File: src/rtl/cpu_intr_pkg.sv
// Shared definitions for the CPU interrupt sources: keyboard interrupt
// generator state encoding and the scancode width.
package cpu_intr_pkg;

    localparam int unsigned KIG_CODE_W = 8;

    typedef enum logic [1:0] {
        KIG_IDLE      = 2'b00,
        KIG_PULSE     = 2'b01,
        KIG_WAIT_ACK  = 2'b10,
        KIG_WAIT_DONE = 2'b11
    } kig_state_e;

endpackage

File: src/rtl/keyboard_intr_gen_if.sv
// Signal bundle between the keyboard front end / trap handler and the
// keyboard interrupt source. master = interrupt source, slave = its environment.
interface keyboard_intr_gen_if #(
    parameter int unsigned DEPTH = 4
) ();
    import cpu_intr_pkg::*;

    localparam int unsigned CNT_BITS = $clog2(DEPTH + 1);

    logic                  key_valid;
    logic [KIG_CODE_W-1:0] key_code;
    logic                  intr_enable;
    logic                  intr_ack;
    logic                  isr_done;
    logic                  clr_overflow;
    logic                  keyboard_intr;
    logic [KIG_CODE_W-1:0] keyboard_data;
    logic [CNT_BITS-1:0]   fifo_count;
    logic                  overflow;
    logic                  busy;

    modport master (
        input  key_valid, key_code, intr_enable, intr_ack, isr_done, clr_overflow,
        output keyboard_intr, keyboard_data, fifo_count, overflow, busy
    );

    modport slave (
        output key_valid, key_code, intr_enable, intr_ack, isr_done, clr_overflow,
        input  keyboard_intr, keyboard_data, fifo_count, overflow, busy
    );

endinterface

File: src/rtl/kbd_code_fifo.sv
// Scancode circular buffer with show-ahead head output. A push while full is
// accepted only when a pop happens in the same cycle.
module kbd_code_fifo #(
    parameter int unsigned DEPTH = 4,
    parameter int unsigned WIDTH = 8
) (
    input  logic                         clk,
    input  logic                         rst_n,
    input  logic                         push_i,
    input  logic                         pop_i,
    input  logic [WIDTH-1:0]             din_i,
    output logic [WIDTH-1:0]             dout_o,
    output logic [$clog2(DEPTH+1)-1:0]   count_o,
    output logic                         full_o,
    output logic                         empty_o
);

    localparam int unsigned PW = $clog2(DEPTH);
    localparam int unsigned CW = $clog2(DEPTH + 1);

    logic [WIDTH-1:0] mem_q [DEPTH];
    logic [PW-1:0]    wr_ptr_q, wr_ptr_d;
    logic [PW-1:0]    rd_ptr_q, rd_ptr_d;
    logic [CW-1:0]    count_q, count_d;
    logic             push_ok, pop_ok;

    assign full_o  = (count_q == CW'(DEPTH));
    assign empty_o = (count_q == '0);
    assign pop_ok  = pop_i && !empty_o;
    assign push_ok = push_i && (!full_o || pop_ok);
    assign dout_o  = mem_q[rd_ptr_q];
    assign count_o = count_q;

    always_comb begin
        wr_ptr_d = wr_ptr_q;
        rd_ptr_d = rd_ptr_q;
        count_d  = count_q;
        // Power-of-two depth: pointers wrap by natural overflow.
        if (push_ok) wr_ptr_d = wr_ptr_q + PW'(1);
        if (pop_ok)  rd_ptr_d = rd_ptr_q + PW'(1);
        case ({push_ok, pop_ok})
            2'b10:   count_d = count_q + CW'(1);
            2'b01:   count_d = count_q - CW'(1);
            default: count_d = count_q;
        endcase
    end

    always_ff @(posedge clk or negedge rst_n) begin
        if (!rst_n) begin
            wr_ptr_q <= '0;
            rd_ptr_q <= '0;
            count_q  <= '0;
        end else begin
            wr_ptr_q <= wr_ptr_d;
            rd_ptr_q <= rd_ptr_d;
            count_q  <= count_d;
        end
    end

    always_ff @(posedge clk) begin
        if (push_ok) mem_q[wr_ptr_q] <= din_i;
    end

endmodule

File: src/rtl/keyboard_intr_gen.sv
// Keyboard interrupt source: queues scancodes and issues them one at a time
// as a single-cycle interrupt, re-issuing if the trap handler does not ack.
module keyboard_intr_gen
    import cpu_intr_pkg::*;
#(
    parameter int unsigned DEPTH       = 4,
    parameter int unsigned ACK_TIMEOUT = 255,
    parameter int unsigned CNT_W       = 8
) (
    input  logic                clk,
    input  logic                rst_n,
    keyboard_intr_gen_if.master bus
);

    localparam int unsigned CW = $clog2(DEPTH + 1);

    kig_state_e            state_q, state_d;
    logic [CNT_W-1:0]      tmo_q, tmo_d;
    logic                  intr_q;
    logic [KIG_CODE_W-1:0] data_q;
    logic                  ovf_q;

    logic                  pop;
    logic                  tmo_hit;
    logic                  drop;
    logic [KIG_CODE_W-1:0] head;
    logic [CW-1:0]         count;
    logic                  full, empty;

    kbd_code_fifo #(
        .DEPTH (DEPTH),
        .WIDTH (KIG_CODE_W)
    ) u_fifo (
        .clk     (clk),
        .rst_n   (rst_n),
        .push_i  (bus.key_valid),
        .pop_i   (pop),
        .din_i   (bus.key_code),
        .dout_o  (head),
        .count_o (count),
        .full_o  (full),
        .empty_o (empty)
    );

    assign tmo_hit = (tmo_q == CNT_W'(ACK_TIMEOUT));
    assign drop    = bus.key_valid && full && !pop;

    always_ff @(posedge clk or negedge rst_n) begin
        if (!rst_n) state_q <= KIG_IDLE;
        else        state_q <= state_d;
    end

    // intr_ack wins over a simultaneous isr_done because isr_done is only
    // looked at once WAIT_DONE has been reached.
    always_comb begin
        state_d = state_q;
        case (state_q)
            KIG_IDLE:      if (!empty && bus.intr_enable) state_d = KIG_PULSE;
            KIG_PULSE:     state_d = KIG_WAIT_ACK;
            KIG_WAIT_ACK: begin
                if (bus.intr_ack)  state_d = KIG_WAIT_DONE;
                else if (tmo_hit)  state_d = KIG_PULSE;
            end
            KIG_WAIT_DONE: if (bus.isr_done) state_d = KIG_IDLE;
            default:       state_d = KIG_IDLE;
        endcase
    end

    always_comb begin
        pop   = 1'b0;
        tmo_d = tmo_q;
        case (state_q)
            KIG_IDLE:     pop = !empty && bus.intr_enable;
            KIG_PULSE:    tmo_d = '0;
            KIG_WAIT_ACK: if (!bus.intr_ack && !tmo_hit) tmo_d = tmo_q + CNT_W'(1);
            default:      ;
        endcase
    end

    // The interrupt line is a register of "was in PULSE", so it follows the
    // PULSE state by one cycle and can never be high two cycles in a row.
    always_ff @(posedge clk or negedge rst_n) begin
        if (!rst_n) begin
            tmo_q  <= '0;
            intr_q <= 1'b0;
            data_q <= '0;
            ovf_q  <= 1'b0;
        end else begin
            tmo_q  <= tmo_d;
            intr_q <= (state_q == KIG_PULSE);
            if (pop) data_q <= head;
            if (drop)                  ovf_q <= 1'b1;
            else if (bus.clr_overflow) ovf_q <= 1'b0;
        end
    end

    assign bus.keyboard_intr = intr_q;
    assign bus.keyboard_data = data_q;
    assign bus.fifo_count    = count;
    assign bus.overflow      = ovf_q;
    assign bus.busy          = (state_q != KIG_IDLE);

endmodule
File: src/flat_wrapper.sv
// flat-port wrapper written by rule: the top's interface ports become plain ports
module keyboard_intr_gen_flat import cpu_intr_pkg::*;
#(
    parameter int unsigned DEPTH       = 4,
    parameter int unsigned ACK_TIMEOUT = 255,
    parameter int unsigned CNT_W       = 8
)
  (clk, rst_n, bus_key_valid, bus_key_code, bus_intr_enable, bus_intr_ack, bus_isr_done, bus_clr_overflow, bus_keyboard_intr, bus_keyboard_data, bus_fifo_count, bus_overflow, bus_busy);
  keyboard_intr_gen_if #(.DEPTH(DEPTH)) bus_i ();
  input  logic clk;
  input  logic rst_n;
  input wire logic [$bits(bus_i.key_valid)-1:0] bus_key_valid;
  input wire logic [$bits(bus_i.key_code)-1:0] bus_key_code;
  input wire logic [$bits(bus_i.intr_enable)-1:0] bus_intr_enable;
  input wire logic [$bits(bus_i.intr_ack)-1:0] bus_intr_ack;
  input wire logic [$bits(bus_i.isr_done)-1:0] bus_isr_done;
  input wire logic [$bits(bus_i.clr_overflow)-1:0] bus_clr_overflow;
  output wire logic [$bits(bus_i.keyboard_intr)-1:0] bus_keyboard_intr;
  output wire logic [$bits(bus_i.keyboard_data)-1:0] bus_keyboard_data;
  output wire logic [$bits(bus_i.fifo_count)-1:0] bus_fifo_count;
  output wire logic [$bits(bus_i.overflow)-1:0] bus_overflow;
  output wire logic [$bits(bus_i.busy)-1:0] bus_busy;
  assign bus_i.key_valid = bus_key_valid;
  assign bus_i.key_code = bus_key_code;
  assign bus_i.intr_enable = bus_intr_enable;
  assign bus_i.intr_ack = bus_intr_ack;
  assign bus_i.isr_done = bus_isr_done;
  assign bus_i.clr_overflow = bus_clr_overflow;
  assign bus_keyboard_intr = bus_i.keyboard_intr;
  assign bus_keyboard_data = bus_i.keyboard_data;
  assign bus_fifo_count = bus_i.fifo_count;
  assign bus_overflow = bus_i.overflow;
  assign bus_busy = bus_i.busy;
  keyboard_intr_gen #(.DEPTH(DEPTH), .ACK_TIMEOUT(ACK_TIMEOUT), .CNT_W(CNT_W)) u_core (.clk(clk), .rst_n(rst_n), .bus(bus_i));
endmodule
File: config.mk
export PLATFORM = asap7
export DESIGN_NAME = keyboard_intr_gen_flat
export DESIGN_NICKNAME = d
export VERILOG_FILES = /design/src/rtl/cpu_intr_pkg.sv /design/src/rtl/keyboard_intr_gen_if.sv /design/src/rtl/kbd_code_fifo.sv /design/src/rtl/keyboard_intr_gen.sv /design/src/flat_wrapper.sv
export SDC_FILE = /design/constraint.sdc
export NUM_CORES = 1
export LEC_CHECK = 0
export BUFFER_PORTS_ARGS = -buffer_cell BUFx2_ASAP7_75t_R
export CORE_ASPECT_RATIO = 2
export CORE_MARGIN = 2
export CORE_UTILIZATION = 54
export CORNER = BC
export CTS_BUF_LIST = BUFx4_ASAP7_75t_R BUFx8_ASAP7_75t_R BUFx16f_ASAP7_75t_R
export CTS_CLUSTER_SIZE = 28
export DETAILED_ROUTE_END_ITERATION = 7
export GPL_ROUTABILITY_DRIVEN = 0
export PLACE_DENSITY_LB_ADDON = 0.08
export SETUP_SLACK_MARGIN = 40.0
export SLEW_MARGIN = 20
export SYNTH_ARGS = -nofsm -noshare
export SYNTH_HDL_FRONTEND = slang
export SYNTH_SLANG_ARGS = --single-unit
File: constraint.sdc
# times in ps, capacitances in fF
create_clock -name clk -period 180 [get_ports clk]
set_input_delay 54 -clock clk [delete_from_list [all_inputs] [get_ports clk]]
set_output_delay 54 -clock clk [all_outputs]
set_load 2 [all_outputs]
== Word-level counts from Yosys, hierarchy flattened ==
Memory sizes are Yosys's and may differ from the RTL's. A register that Yosys moved wholly into a read port is not among the register bits.
Index checks and enable logic that the tools add are counted.
Word-level totals
  output and inout bits: 14
  bits in latches: 0
  word-level logic and storage cells: 58
  input bits: 15
  flip-flop bits (word level): 19
  bits in writable memories: 32
  ROM bits: 0
  memories: 1
Memory list
  u_core.u_fifo.mem_q: depth 4, width 8, read ports 1, clocked after memory_dff 1, write ports 1, RTL line kbd_code_fifo.sv:21  | logic [WIDTH-1:0] mem_q [DEPTH];
Operators by class
  order comparisons: 0
  reduce and logical (&&, ||, !) cells: 21
  multiplexer cells: 13
  multipliers: 0
  shifts and indexed selects: 0
  bitwise logic cells: 0
  equality and inequality tests: 11
  div/mod/pow operators: 0
  add/subtract/negate cells: 5
Operators by type and width (count)
  $pmux W8 S2: 1
  $add A8 B1 Y8 const B: 1
  $eq A8 B8 Y1 const B: 1
  $mux W2: 4
  $mux W8: 1
  $pmux W2 S4: 1
  $reduce_bool A2 Y1: 4
  $eq A2 B2 Y1 const B: 3
  $logic_and A1 B1 Y1: 6
  $logic_not A1 Y1: 6
  $pmux W3 S2: 1
  $mux W1: 5
  $add A2 B1 Y2 const B: 2
  $eq A2 B1 Y1 const B: 2
  $ne A2 B1 Y1 const B: 2
  $add A3 B1 Y3 const B: 1
  $eq A3 B3 Y1 const B: 1
  $logic_not A3 Y1: 1
  $ne A3 B2 Y1 const B: 1
  $reduce_and A3 Y1: 1
  $sub A3 B1 Y3 const B: 1
  $logic_not A2 Y1: 1
  $ne A2 B2 Y1 const B: 1
  $reduce_and A2 Y1: 1
  $logic_or A1 B1 Y1: 1

== Logic depth before layout (Yosys ltp) ==
Gate-level depths: netlist of run 1.
  word-level depth: 9
  mapped depth: 7
  gate-level depth less buffers: 5

== By module ==
Synthesis of run 1 repeated with hierarchy kept, for this count alone.
Unflattened totals
  cells, all modules: 331
  area, all modules: 43.711 um^2
Modules (own cells, without submodules)
  kbd_code_fifo: instances 1, area an instance 28.344 um^2, cells an instance 219, sequential area each 11.985 um^2
  keyboard_intr_gen: instances 1, area an instance 15.367 um^2, cells an instance 112, sequential area each 7.582 um^2

== Worst setup path after synthesis of run 1 ==
Ideal clock, no wire load.
  kind: reg2reg
  from: register u_core.tmo_q[0]
  to: register u_core.tmo_q[1]
  buffers on the path: 1
  setup slack: 3.3 ps
  setup time: 15.3 ps
  data required time: 164.7 ps
  stages on the path, launching flop included: 6
  arrival time: 161.4 ps
  period minus slack after synthesis: 176.7 ps
  cell sequence: DFFASRHQNx1 -> OR4x1 -> OA211x2 -> BUFx6f -> OA21x2 -> OAI22x1
On the way
  longest elaborated chain between the ends: 5
RTL lines
  start: declaration: RTL line keyboard_intr_gen.sv:18  | logic [CNT_W-1:0] tmo_q, tmo_d;
  start signal: assignment: RTL line keyboard_intr_gen.sv:89  | tmo_q <= tmo_d;
  branches (longest 5 deep; another with $add A8 B1 Y8)
Several ways; the timed one is not identified. The select of a mux whose other input is x is not followed.
A chain may end at the register's enable or synchronous reset.

== Worst setup path after layout of run 1 ==
  from: register u_core.state_q[1]
  to: output port bus_busy
On the way
  longest elaborated chain between the ends: 1
RTL lines
  start: declaration: RTL line keyboard_intr_gen.sv:17  | kig_state_e state_q, state_d;
  start signal: assignment: RTL line keyboard_intr_gen.sv:50  | else state_q <= state_d;
  $reduce_bool A2 Y1: RTL line keyboard_intr_gen.sv:101  | assign bus.busy = (state_q != KIG_IDLE);
  end: declaration: RTL line flat_wrapper.sv:22  | output wire logic [$bits(bus_i.busy)-1:0] bus_busy;
No other way between the ends.

==> metrics.md, run 1 <==
| Metric | Value |
|---|---|
| Status | `finished with violations` |
| Failing checks | `negative setup slack` |
| Endpoint of the worst register-to-register path | `u_core.bus.keyboard_data[3]$_DFFE_PN0P_` |
| Num CTS Buffers | `9` |
| Rel. slew slack | `between 70% and 80%` |
| Horiz. Die Dim | `around 10 um` |
| Initial core utilization | `roughly 55%` |
| Crit. End Element | `primary output` |
| Clk sink count | `59` |
| Hold Vio Cnt, Final | `0` |
| Fmax | `around 5.4 GHz` |
| Critical path, cell by cell | `AND2x2 > INVx2 > BUFx3` |
| Reg-to-reg startpoint | `u_core.state_q[0]$_DFFE_PN0P_` |
| Fin cells | `between 500 and 600` |
| Port bufs | `28` |
| DIE AREA | `approximately 170 sq um` |
| Clock slew at reported path FFs | `~13 ps` |
| CP max stage cell | `DFFASRHQNx1` |
| Fillers | `about 420` |
| CTS H-tree depth | `3` |
| Reg2Reg Setup Slack | `0.05 ps` |
| Sw power | `between 1000 and 1500 uW` |
| CTS tree | `built` |
| Yosys warnings | `1` |
| Synth top area share | `between 20% and 30%` |
| Sequential-to-total area share from yosys stat | `45.8%` |
| ANT nets after route | `0` |
| Design area | `approximately 55 sq um` |
| Post-route DRC violation count | `0` |
| Via density | `between 5 and 6` |
| Final clock skew | `3.31 ps` |
| RSZ-0062 raised after global routing | `true` |
| Worst-margin pin slew | `88.7 ps` |
| Top post-synthesis cells by area | `DFFASRHQNx1 24%, DFFHQNx1 22%, AO21x1 9.0%, OA211x2 6.3%, AOI21x1 4.9%` |
| Max VDD drop | `0.0103 V` |
| Async S/R FF share, synth | `about 46%` |
| Syn_area_per_cell | `approximately 0.14 sq um` |
| Layout Utilization | `71.6%` |
| Worst Path Max Fanout | `2` |
| Worst Path Arrival | `approximately 130 ps` |
| CTS Root Cell | `BUFx4` |
| # IOs | `29` |
| Slowest stage delay, CP | `between 40 and 50 ps` |
| Max clock buf depth | `2` |
| DP HPWL | `601 um` |
| Row Count | `46` |
| Layout net count | `between 400 and 500` |
| Starting DRT DRC Count | `72` |
| Global Route Usage Sum | `under 10%` |
| Compound-Gate Fraction of Synth Area | `roughly a quarter` |
| Total length of routed wires | `roughly 820 um` |
| Destination of the worst hold path | `u_core.bus.overflow$_DFFE_PN0P_` |
| Tmin final | `~180 ps` |
| Setup-failing EPs final | `2` |
| Top cells by count, synth | `44 x AO21x1, 44 x INVx1, 32 x DFFHQNx1` |
| Max-cap violation count | `0` |
| Cell Pwr Density | `approximately 56,000 nW/um^2` |
| Startpoint types | `flop` |
| Sw frac | `36.1%` |
| Yosys top cell by area | `DFFASRHQNx1` |
| Synthesized area | `approximately 43 sq um` |
| Min-delay src | `bus_clr_overflow` |
| Hold depth | `2` |
| Pint | `1970 uW` |
| Adder-cell area share of the yosys netlist | `0%` |
| Placed cells | `around 460` |
| Core area | `approximately 77 sq um` |
| Main combinational cell family by area after synthesis | `compound AO/OA/AOI/OAI gates` |
| Multi-input logic area | `between 20 and 25 sq um` |
| Die Y | `around 17 um` |
| Number of global-route vias before repair | `2,981` |
| Area Overhead vs Synth | `29.1%` |
| Skew-Pair Late Insertion Delay | `between 40 and 50 ps` |
| Distinct cells, synth | `31` |
| HP Class | `input port to flop` |
| Synth Register Bits | `between 50 and 60` |
| Part of the power in combinational logic | `between 50% and 60%` |
| Largest net degree at the start of global routing | `29` |
| Simple-gate area share of the yosys netlist | `around 17%` |
| Reg power frac | `34.8%` |
| Clk pwr share | `around 11%` |
| FF-to-FF path depth | `8` |
| Critical Path RT | `~130 ps` |
| Via count | `between 3k and 4k` |
| Cells after synthesis | `around 310` |
| Placed cell area | `approximately 49 sq um` |
| Routed wire length per instance | `~1.6 um` |
| Worst setup margin | `-3.94 ps` |
| XOR/XNOR Fraction of Synth Area | `1.88%` |
| Final Cycle Share | `102%` |
| Global route overflow | `0` |
| Fin. max-slew vios | `0` |
| ANT cells | `0` |
| Leak | `0.0309 uW` |
| Crit Path Class | `flop to primary output` |
| Register area | `just under 20 sq um` |
| Share of cells above drive strength 1 | `about 40%` |
| Drt first pass iters | `2` |
| First-pass GRT wire length | `roughly 1300 um` |
| Top_reg_cell synth | `DFFHQNx1` |
-- metal layers --
| metal | vias to the layer above | wire length (um) | GRT usage (%) |
|---|---|---|---|
| M1 | 1239 | - | - |
| M2 | 1664 | 304 | 12.4 |
| M3 | 136 | 431 | 12.6 |
| M4 | 31 | 49 | 1.62 |
| M5 | 0 | 32 | 2.71 |
| M6 | 0 | 0 | 0 |
| M7 | - | 0 | 0 |
-- area by class of cell --
class,count,area share (%)
Clock inverter,4,0.476
Timing Repair Buffer,82,14.4
Tap cell,92,4.86
Multi-Input combinational cell,191,36.7
Inverter,46,3.80
Sequential cell,59,35.5
Clock buffer,12,2.22
Tie cell,27,2.14
-- critical path: cells and delay by family, from the launching register on --
kind / cells / cell delay [ps]
flops: 1 / 44
simple gates: 1 / 22
buf+inv: 2 / 20
-- per-stage QoR --
stage,setup WS (ps),setup TNS [ps],total power [uW],hold WS [ps]
CTS,-3.45,-4.89,2980,12.8
global placement,5.96,0,2430,38.8
detailed placement,4.22,0,2450,38.8
global route,-8.56,-18.8,3190,12.0
finish,-3.94,-4.66,3080,14.5
floorplan,3.54,0,2260,36.9
-- placed cells by master, fill, tap and decap left out, types with 14 or more instances in the layout --
cell / synthesis / routed
BUFx3: 2 / 51
INVx1: 44 / 41
BUFx6f: 6 / 16
NAND2x1: 18 / 17
TIEHIx1: 1 / 27
BUFx2: 7 / 14
AO21x1: 44 / 44
DFFASRHQNx1: 27 / 27
OA211x2: 23 / 24
AOI21x1: 18 / 18
DFFHQNx1: 32 / 32
-- flip-flops by register name (all words and copies together), names as in the netlist --
register                  count
u_core.u_fifo.count_o         3
u_core.bus.overflow           1
u_core.bus.keyboard_data      8
u_core.bus.keyboard_intr      1
u_core.state_q                2
u_core.u_fifo.mem_q          32
u_core.u_fifo.rd_ptr_q        2
u_core.tmo_q                  8
u_core.u_fifo.wr_ptr_q        2
-- kinds of logic (layout without fill, tap and decap cells) --
kind of cell,after synthesis,in the layout
xor+xnor,5,5
flops,59,59
compound gates,108,109
other cells,1,27
simple gates,77,77
buf+inv,64,144
-- power by group through the flow --
stage               Combinational, uW  Clock (uW)  Sequential (uW)
floorplan                        1190           0             1080
global placement                 1340           0             1100
detailed placement               1350           0             1100
CTS                              1570         350             1060
global route                     1730         369             1090
finish                           1660         346             1070
-- worst max path at each step --
stage / startpoint / to / slack, ps / cells after the start
floorplan: u_core.tmo_q[0]$_DFFE_PN0P_ / u_core.tmo_q[1]$_DFFE_PN0P_ / 4 / 5
global placement: bus_intr_enable / u_core.u_fifo.mem_q[1][3]$_DFFE_PP_ / 6 / 6
detailed placement: bus_intr_enable / u_core.u_fifo.mem_q[1][6]$_DFFE_PP_ / 4 / 6
CTS: u_core.state_q[1]$_DFFE_PN0P_ / bus_busy / -3 / 3
global route: u_core.state_q[1]$_DFFE_PN0P_ / bus_busy / -9 / 3
finish: u_core.state_q[1]$_DFFE_PN0P_ / bus_busy / -4 / 3
-- repair_timing --
action	4_1_cts	5_1_grt
gates cloned	1	1
pin swaps	23	12
endpoints found under the setup margin	71	72
gates resized for setup	28	13
hold buffers	0	0
setup buffers	24	8
(Power assumes the default switching activity.)
==> run 2: changes to the inputs <==
ABC_AREA = 1   (was not set)
SLEW_MARGIN = 30   (was 20)
==> run 2 against run 1 <==
  * The flow still finishes with violations (negative setup slack)
  * Cell count increased by 15%
  * Flip-flop and latch count unchanged
  * Core utilization increased by 5.1 points
  * Largest power group unchanged
  * Register-to-register slack got worse by 8 ps
==> metrics.md, run 2 <==
| Metric | Value |
|---|---|
| Most common cell after layout, fill and taps aside | `BUFx3` |
| Dpl ws | `-4.71 ps` |
| Post-route DRC violation count | `0` |
| Synth Register Bits | `59` |
| Via count | `between 3k and 4k` |
| Routed wire length per instance | `approximately 1.7 um` |
| Status | `finished with violations` |
| DP HPWL | `just over 700 um` |
| ANT nets after route | `0` |
| Row Count | `47` |
| ANT cells | `0` |
| Yosys warnings | `1` |
| Worst setup margin | `-7.81 ps` |
| Cell Pwr Density | `around 54,000 nW/um^2` |
| Worst Path Max Fanout | `6` |
| DIE AREA | `about 180 sq um` |
| Sequential-to-total area share from yosys stat | `42.3%` |
| Initial core utilization | `56.2%` |
| Async S/R FF share, synth | `~46%` |
| Top cells by count, synth | `57 x INVx1, 48 x OAI21x1, 45 x NAND2x1` |
| CTS H-tree depth | `3` |
| Crit. End Element | `flop` |
| Max clock buf depth | `2` |
| Fmax | `between 5 and 6 GHz` |
| Worst Path Arrival | `about 220 ps` |
| Startpoint types | `flop` |
| Cells after synthesis | `approximately 350` |
| Number of global-route vias before repair | `approximately 3.3k` |
| Total length of routed wires | `974 um` |
| CTS Root Cell | `BUFx4` |
| Syn_area_per_cell | `between 0.1 and 0.15 sq um` |
| WHS | `13.3 ps` |
| First-pass GRT wire length | `~1500 um` |
| Distinct cells, synth | `26` |
| Skew-Pair Late Insertion Delay | `around 46 ps` |
| Drt first pass iters | `4` |
| Fillers | `approximately 410` |
| Yosys top cell by area | `DFFASRHQNx1` |
| Crit Path Class | `flop to flop` |
| # IOs | `29` |
| Final Cycle Share | `104%` |
| Layout net count | `approximately 510` |
| Fin. max-slew vios | `0` |
| Commonest non-fill, non-tap cells in the layout | `76 x BUFx3, 55 x INVx1, 48 x OAI21x1` |
| Starting DRT DRC Count | `100` |
| Synthesized area | `between 40 and 50 sq um` |
| Top_reg_cell synth | `DFFHQNx1` |
| Clock slew at reported path FFs | `between 10 and 15 ps` |
| Layout Utilization | `roughly three quarters` |
| Max reg flops | `32` |
| HP Class | `input port to flop` |
| Core area | `approximately 82 sq um` |
| Worst-margin pin slew | `about 96 ps` |
| Top-count cell post-synth | `INVx1` |
| Tmin final | `188 ps` |
| Die Y | `~17 um` |
| Clk sink count | `between 50 and 60` |
| Leak | `about 0.037 uW` |
| Largest net degree at the start of global routing | `28` |
| Hold Vio Cnt, Final | `0` |
| Setup-failing EPs final | `40` |
| Max VDD drop | `0.0105 V` |
| Critical Path RT | `around 210 ps` |
| Area Overhead vs Synth | `36.5%` |
| Max-cap violation count | `0` |
| Final clock skew | `~3.3 ps` |
| Rel. slew slack | `between 70% and 80%` |
| Global Route Usage Sum | `roughly 6.7%` |
| Failing checks | `negative setup slack` |
| RSZ-0062 raised after global routing | `true` |
| Num CTS Buffers | `9` |
| Top post-synthesis cells by area | `DFFASRHQNx1 22%, DFFHQNx1 20%, OAI21x1 12%, NAND2x1 8.5%, AO21x1 8.1%` |
| Setup TNS | `-162 ps` |
| Horiz. Die Dim | `approximately 11 um` |
| Global route overflow | `0` |
| CTS tree | `built` |
| Port bufs | `28` |
| Via density | `approximately 5.8` |
| Share of cells above drive strength 1 | `between 30% and 40%` |
| Biggest register | `u_core.u_fifo.mem_q` |
| Fin cells | `between 500 and 600` |
| Synth top area share | `22.2%` |
| Placed cells | `between 500 and 600` |
## run 2: changes by cell type after synthesis, sizes merged, moves of 13 or more
cell	change
INV	+16
OA211	-23
OR4	+13
OR3	-13
AOI21	-14
NAND2	+31
OAI21	+43
## run 2: metrics by stage
| stage | cell area [sq um] | total power [uW] |
|---|---|---|
| detailed placement | 55.3 | 2640 |
| CTS | 61.1 | 3260 |
| finish | 63.1 | 3380 |
| global placement | 55.3 | 2620 |
| global route | 63.1 | 3490 |
| floorplan | 47.7 | 2270 |
## run 2: final timing paths
| kind | from | endpoint | slack, ps | cells past startpoint |
|---|---|---|---|---|
| setup / recovery | u_core.u_fifo.count_o[1]$_DFFE_PN0P_ | u_core.u_fifo.wr_ptr_q[1]$_DFFE_PN0P_ | -8 | 9 |
| hold / removal | bus_clr_overflow | u_core.bus.overflow$_DFFE_PN0P_ | 13 | 2 |
| setup reg to reg | u_core.u_fifo.count_o[1]$_DFFE_PN0P_ | u_core.u_fifo.wr_ptr_q[1]$_DFFE_PN0P_ | -8 | 9 |
| hold reg to reg | u_core.u_fifo.mem_q[0][2]$_DFFE_PP_ | u_core.u_fifo.mem_q[0][2]$_DFFE_PP_ | 42 | 3 |
| max in group asynchronous | rst_n | u_core.bus.keyboard_data[3]$_DFFE_PN0P_ | 137 | 1 |
| min in group asynchronous | rst_n | u_core.bus.overflow$_DFFE_PN0P_ | 18 | 1 |
## run 2: kinds of logic after synthesis
kind of cell	Yosys count	share of synthesized area, %
flops	59	42.3
simple gates	102	21.7
buf+inv	73	8.14
compound gates	108	24.5
other cells	1	0.0947
xor+xnor	9	3.16
## run 2: cell type report
cell class                 instances  area [sq um]  area share, %
multi-input combinational        219          24.1           38.2
sequential                        59          19.6           31.0
timing repair buffer             112          11.0           17.4
inverter                          62          2.89           4.58
tap                               94          2.74           4.35
clock buffer                      13          1.40           2.22
tie                               27          1.18           1.87
clock inverter                     3         0.190          0.301
## run 2: power by group
group          leakage (uW)  internal, uW  total (uW)  switching [uW]
Clock               0.00118           189         367             178
Combinational        0.0276          1000        2020            1020
Sequential          0.00799           848         993             145
## run 2: layer usage
| layer | up-vias | track usage (%) | routed length [um] |
|---|---|---|---|
| M1 | 1385 | - | - |
| M3 | 122 | 17.3 | 615 |
| M7 | - | 0 | 0 |
| M5 | 0 | 1.83 | 22 |
| M4 | 28 | 1.84 | 44 |
| M6 | 0 | 0 | 0 |
| M2 | 1861 | 10.8 | 292 |
## run 2: worst max-delay path, stage by stage, from the launching register on
cell and delay [ps]:
DFFASRHQNx1 44, BUFx3 17, NAND2x2 8, OAI21x1 15, NOR2x2 15, NOR2x2 13
NOR2x2 16, BUFx6f 19, NAND2x2 8, XOR2x1 16
## run 2: repair_timing
item                       4_1_cts  5_1_grt
pin swaps                       27       27
setup endpoints to repair       72       72
gates resized for setup         45       15
cloned                           3        0
setup buffers                   28       14
hold buffers                     0        0
==> run 3: changes to the inputs <==
ABC_AREA = not set   (was 1)
CORE_MARGIN = 0.75   (was 2)
==> run 3 against run 2 <==
  * The run still ends with negative setup slack unresolved
  * Setup slack gained 1.4 ps
  * Cell area down 12%
  * Clock skew fell by 0.40 ps
  * Non-clock buffer count decreased by 30
  * Global-route usage up 3.7 points
  * Register-to-register slack gained 8 ps
  * Core utilization shrank 5.2 points
  * Clock-buffer cell count up 1
  * Via count fell by 9.0%
  * Worst hold slack gained 0.17 ps
  * Largest power group unchanged
==> metrics.md, run 3 (synthesis gave the netlist of run 1 again) <==
| Metric | Value |
|---|---|
| Leak | `just over 0.03 uW` |
| Biggest register | `u_core.u_fifo.mem_q` |
| Clock slew at reported path FFs | `approximately 15 ps` |
| Layout net count | `430` |
| Reg-to-reg startpoint | `u_core.state_q[1]$_DFFE_PN0P_` |
| Startpoint types | `flop` |
| Starting DRT DRC Count | `52` |
| Max VDD drop | `approximately 0.0091 V` |
| Row Count | `46` |
| Skew-Pair Late Insertion Delay | `approximately 46 ps` |
| Endpoint of the worst register-to-register path | `u_core.bus.keyboard_data[1]$_DFFE_PN0P_` |
| HP Class | `input port to flop` |
| Layout Utilization | `71.5%` |
| Status | `finished with violations` |
| Number of global-route vias before repair | `2,990` |
| Commonest non-fill, non-tap cells in the layout | `44 x AO21x1, 44 x BUFx3, 42 x INVx1` |
| Top layer in use | `M5` |
| ANT cells | `0` |
| Wl on M2 | `~260 um` |
| Core area | `77.8 sq um` |
| Worst Path Arrival | `around 130 ps` |
| CTS Root Cell | `BUFx4` |
| Via density | `6.04` |
| CP max stage cell | `DFFASRHQNx1` |
| CTS H-tree depth | `3` |
| Horiz. Die Dim | `~7.8 um` |
| # IOs | `29` |
| Bufs and invs on worst path | `2` |
| Post-cts hold buffer count | `0` |
| RSZ-0062 raised after global routing | `true` |
| Global Route Usage Sum | `between 10% and 20%` |
| Hold Vio Cnt, Final | `0` |
| Area Overhead vs Synth | `30.1%` |
| DIE AREA | `approximately 110 sq um` |
| Max-cap violation count | `0` |
| Slowest stage delay, CP | `between 40 and 50 ps` |
| Max clock buf depth | `2` |
| Global route overflow | `0` |
| Critical Path RT | `approximately 130 ps` |
| Total length of routed wires | `866 um` |
| ANT nets after route | `0` |
| Setup-failing EPs final | `1` |
| Via count | `between 3k and 4k` |
| Crit Path Class | `flop to primary output` |
| Num CTS Buffers | `9` |
| Min-delay src | `bus_clr_overflow` |
| M4 wire len | `about 47 um` |
| Final clock skew | `roughly 3 ps` |
| Share of cells above drive strength 1 | `around two fifths` |
| Tmin final | `186 ps` |
| Worst Path Max Fanout | `2` |
| Kind of cell adding the most delay to the critical path | `flip-flops` |
| Port bufs | `28` |
| Drt first pass iters | `4` |
| Crit. End Element | `primary output` |
| Failing checks | `negative setup slack` |
| WHS | `13.5 ps` |
| Fmax | `approximately 5.4 GHz` |
| Destination of the worst hold path | `u_core.bus.overflow$_DFFE_PN0P_` |
| CTS tree | `built` |
| Final Cycle Share | `104%` |
| Clk sink count | `slightly below 60` |
| Worst-margin pin slew | `approximately 93 ps` |
| Rel. slew slack | `71.0%` |
| Largest net degree at the start of global routing | `29` |
| Post-route DRC violation count | `0` |
| Initial core utilization | `54.9%` |
| Critical path, cell by cell | `AND2x2 > INVx2 > BUFx3` |
| Cell Pwr Density | `around 57,000 nW/um^2` |
| Hold depth | `2` |
| WL M3 | `521 um` |
| Worst setup margin | `-6.44 ps` |
| First-pass GRT wire length | `approximately 1400 um` |
| Max reg flops | `32` |
| Routed wire length per instance | `1.69 um` |
| Die Y | `between 10 and 15 um` |
| Fin. max-slew vios | `0` |
| FF-to-FF path depth | `8` |
| DP HPWL | `approximately 630 um` |
| Reg2Reg Setup Slack | `roughly 0.33 ps` |
==> run 3: cell type report <==
class | count | area (sq um)
Fill cell | 436 | 22.2
Multi-Input combinational cell | 190 | 20.1
Sequential cell | 59 | 19.6
Timing Repair Buffer | 82 | 8.22
Tap cell | 92 | 2.68
Inverter | 46 | 2.11
Clock buffer | 14 | 1.57
Tie cell | 27 | 1.18
Clock inverter | 2 | 0.146
==> run 3: metal layers <==
| layer | up-vias | global-route usage, % |
|---|---|---|
| M7 | - | 0 |
| M6 | 0 | 0 |
| M5 | 0 | 5.03 |
| M4 | 29 | 2.43 |
| M1 | 1234 | - |
| M2 | 1685 | 17.4 |
| M3 | 143 | 25.2 |
==> run 3: worst max path at each step <==
stage	startpoint	to	slack [ps]	depth (start not counted)
6_report	u_core.state_q[0]$_DFFE_PN0P_	bus_busy	-6	3
5_1_grt	u_core.state_q[1]$_DFFE_PN0P_	bus_busy	-12	3
4_1_cts	u_core.state_q[1]$_DFFE_PN0P_	bus_busy	-8	3
3_5_place_dp	u_core.state_q[1]$_DFFE_PN0P_	u_core.tmo_q[1]$_DFFE_PN0P_	6	5
3_3_place_gp	u_core.state_q[1]$_DFFE_PN0P_	u_core.tmo_q[1]$_DFFE_PN0P_	7	5
2_1_floorplan	u_core.tmo_q[0]$_DFFE_PN0P_	u_core.tmo_q[1]$_DFFE_PN0P_	4	5
==> run 3: power by group <==
| part | internal, uW | switching (uW) | total [uW] |
|---|---|---|---|
| sequential | 882 | 189 | 1070 |
| clock | 213 | 174 | 387 |
| combinational | 936 | 762 | 1700 |
| total | 2030 | 1130 | 3160 |
==> run 3: repair_timing <==
item                                    CTS  global route
endpoints found under the setup margin   71            72
pin swaps                                23            11
gates cloned                              1             1
setup buffers                            24             6
gates resized for setup                  37             9
==> run 3: stage by stage <==
stage	instances	power (uW)	area, sq um	TNS (ps)	worst slack, ps
after floorplan	340	2260	44.8	0	3.54
after global placement	464	2440	49.4	0	7.24
after detailed placement	464	2460	49.4	0	5.89
after CTS	505	3080	54.5	-9.02	-8.20
after global routing	512	3260	55.6	-50.7	-12.0
final	512	3160	55.6	-6.44	-6.44
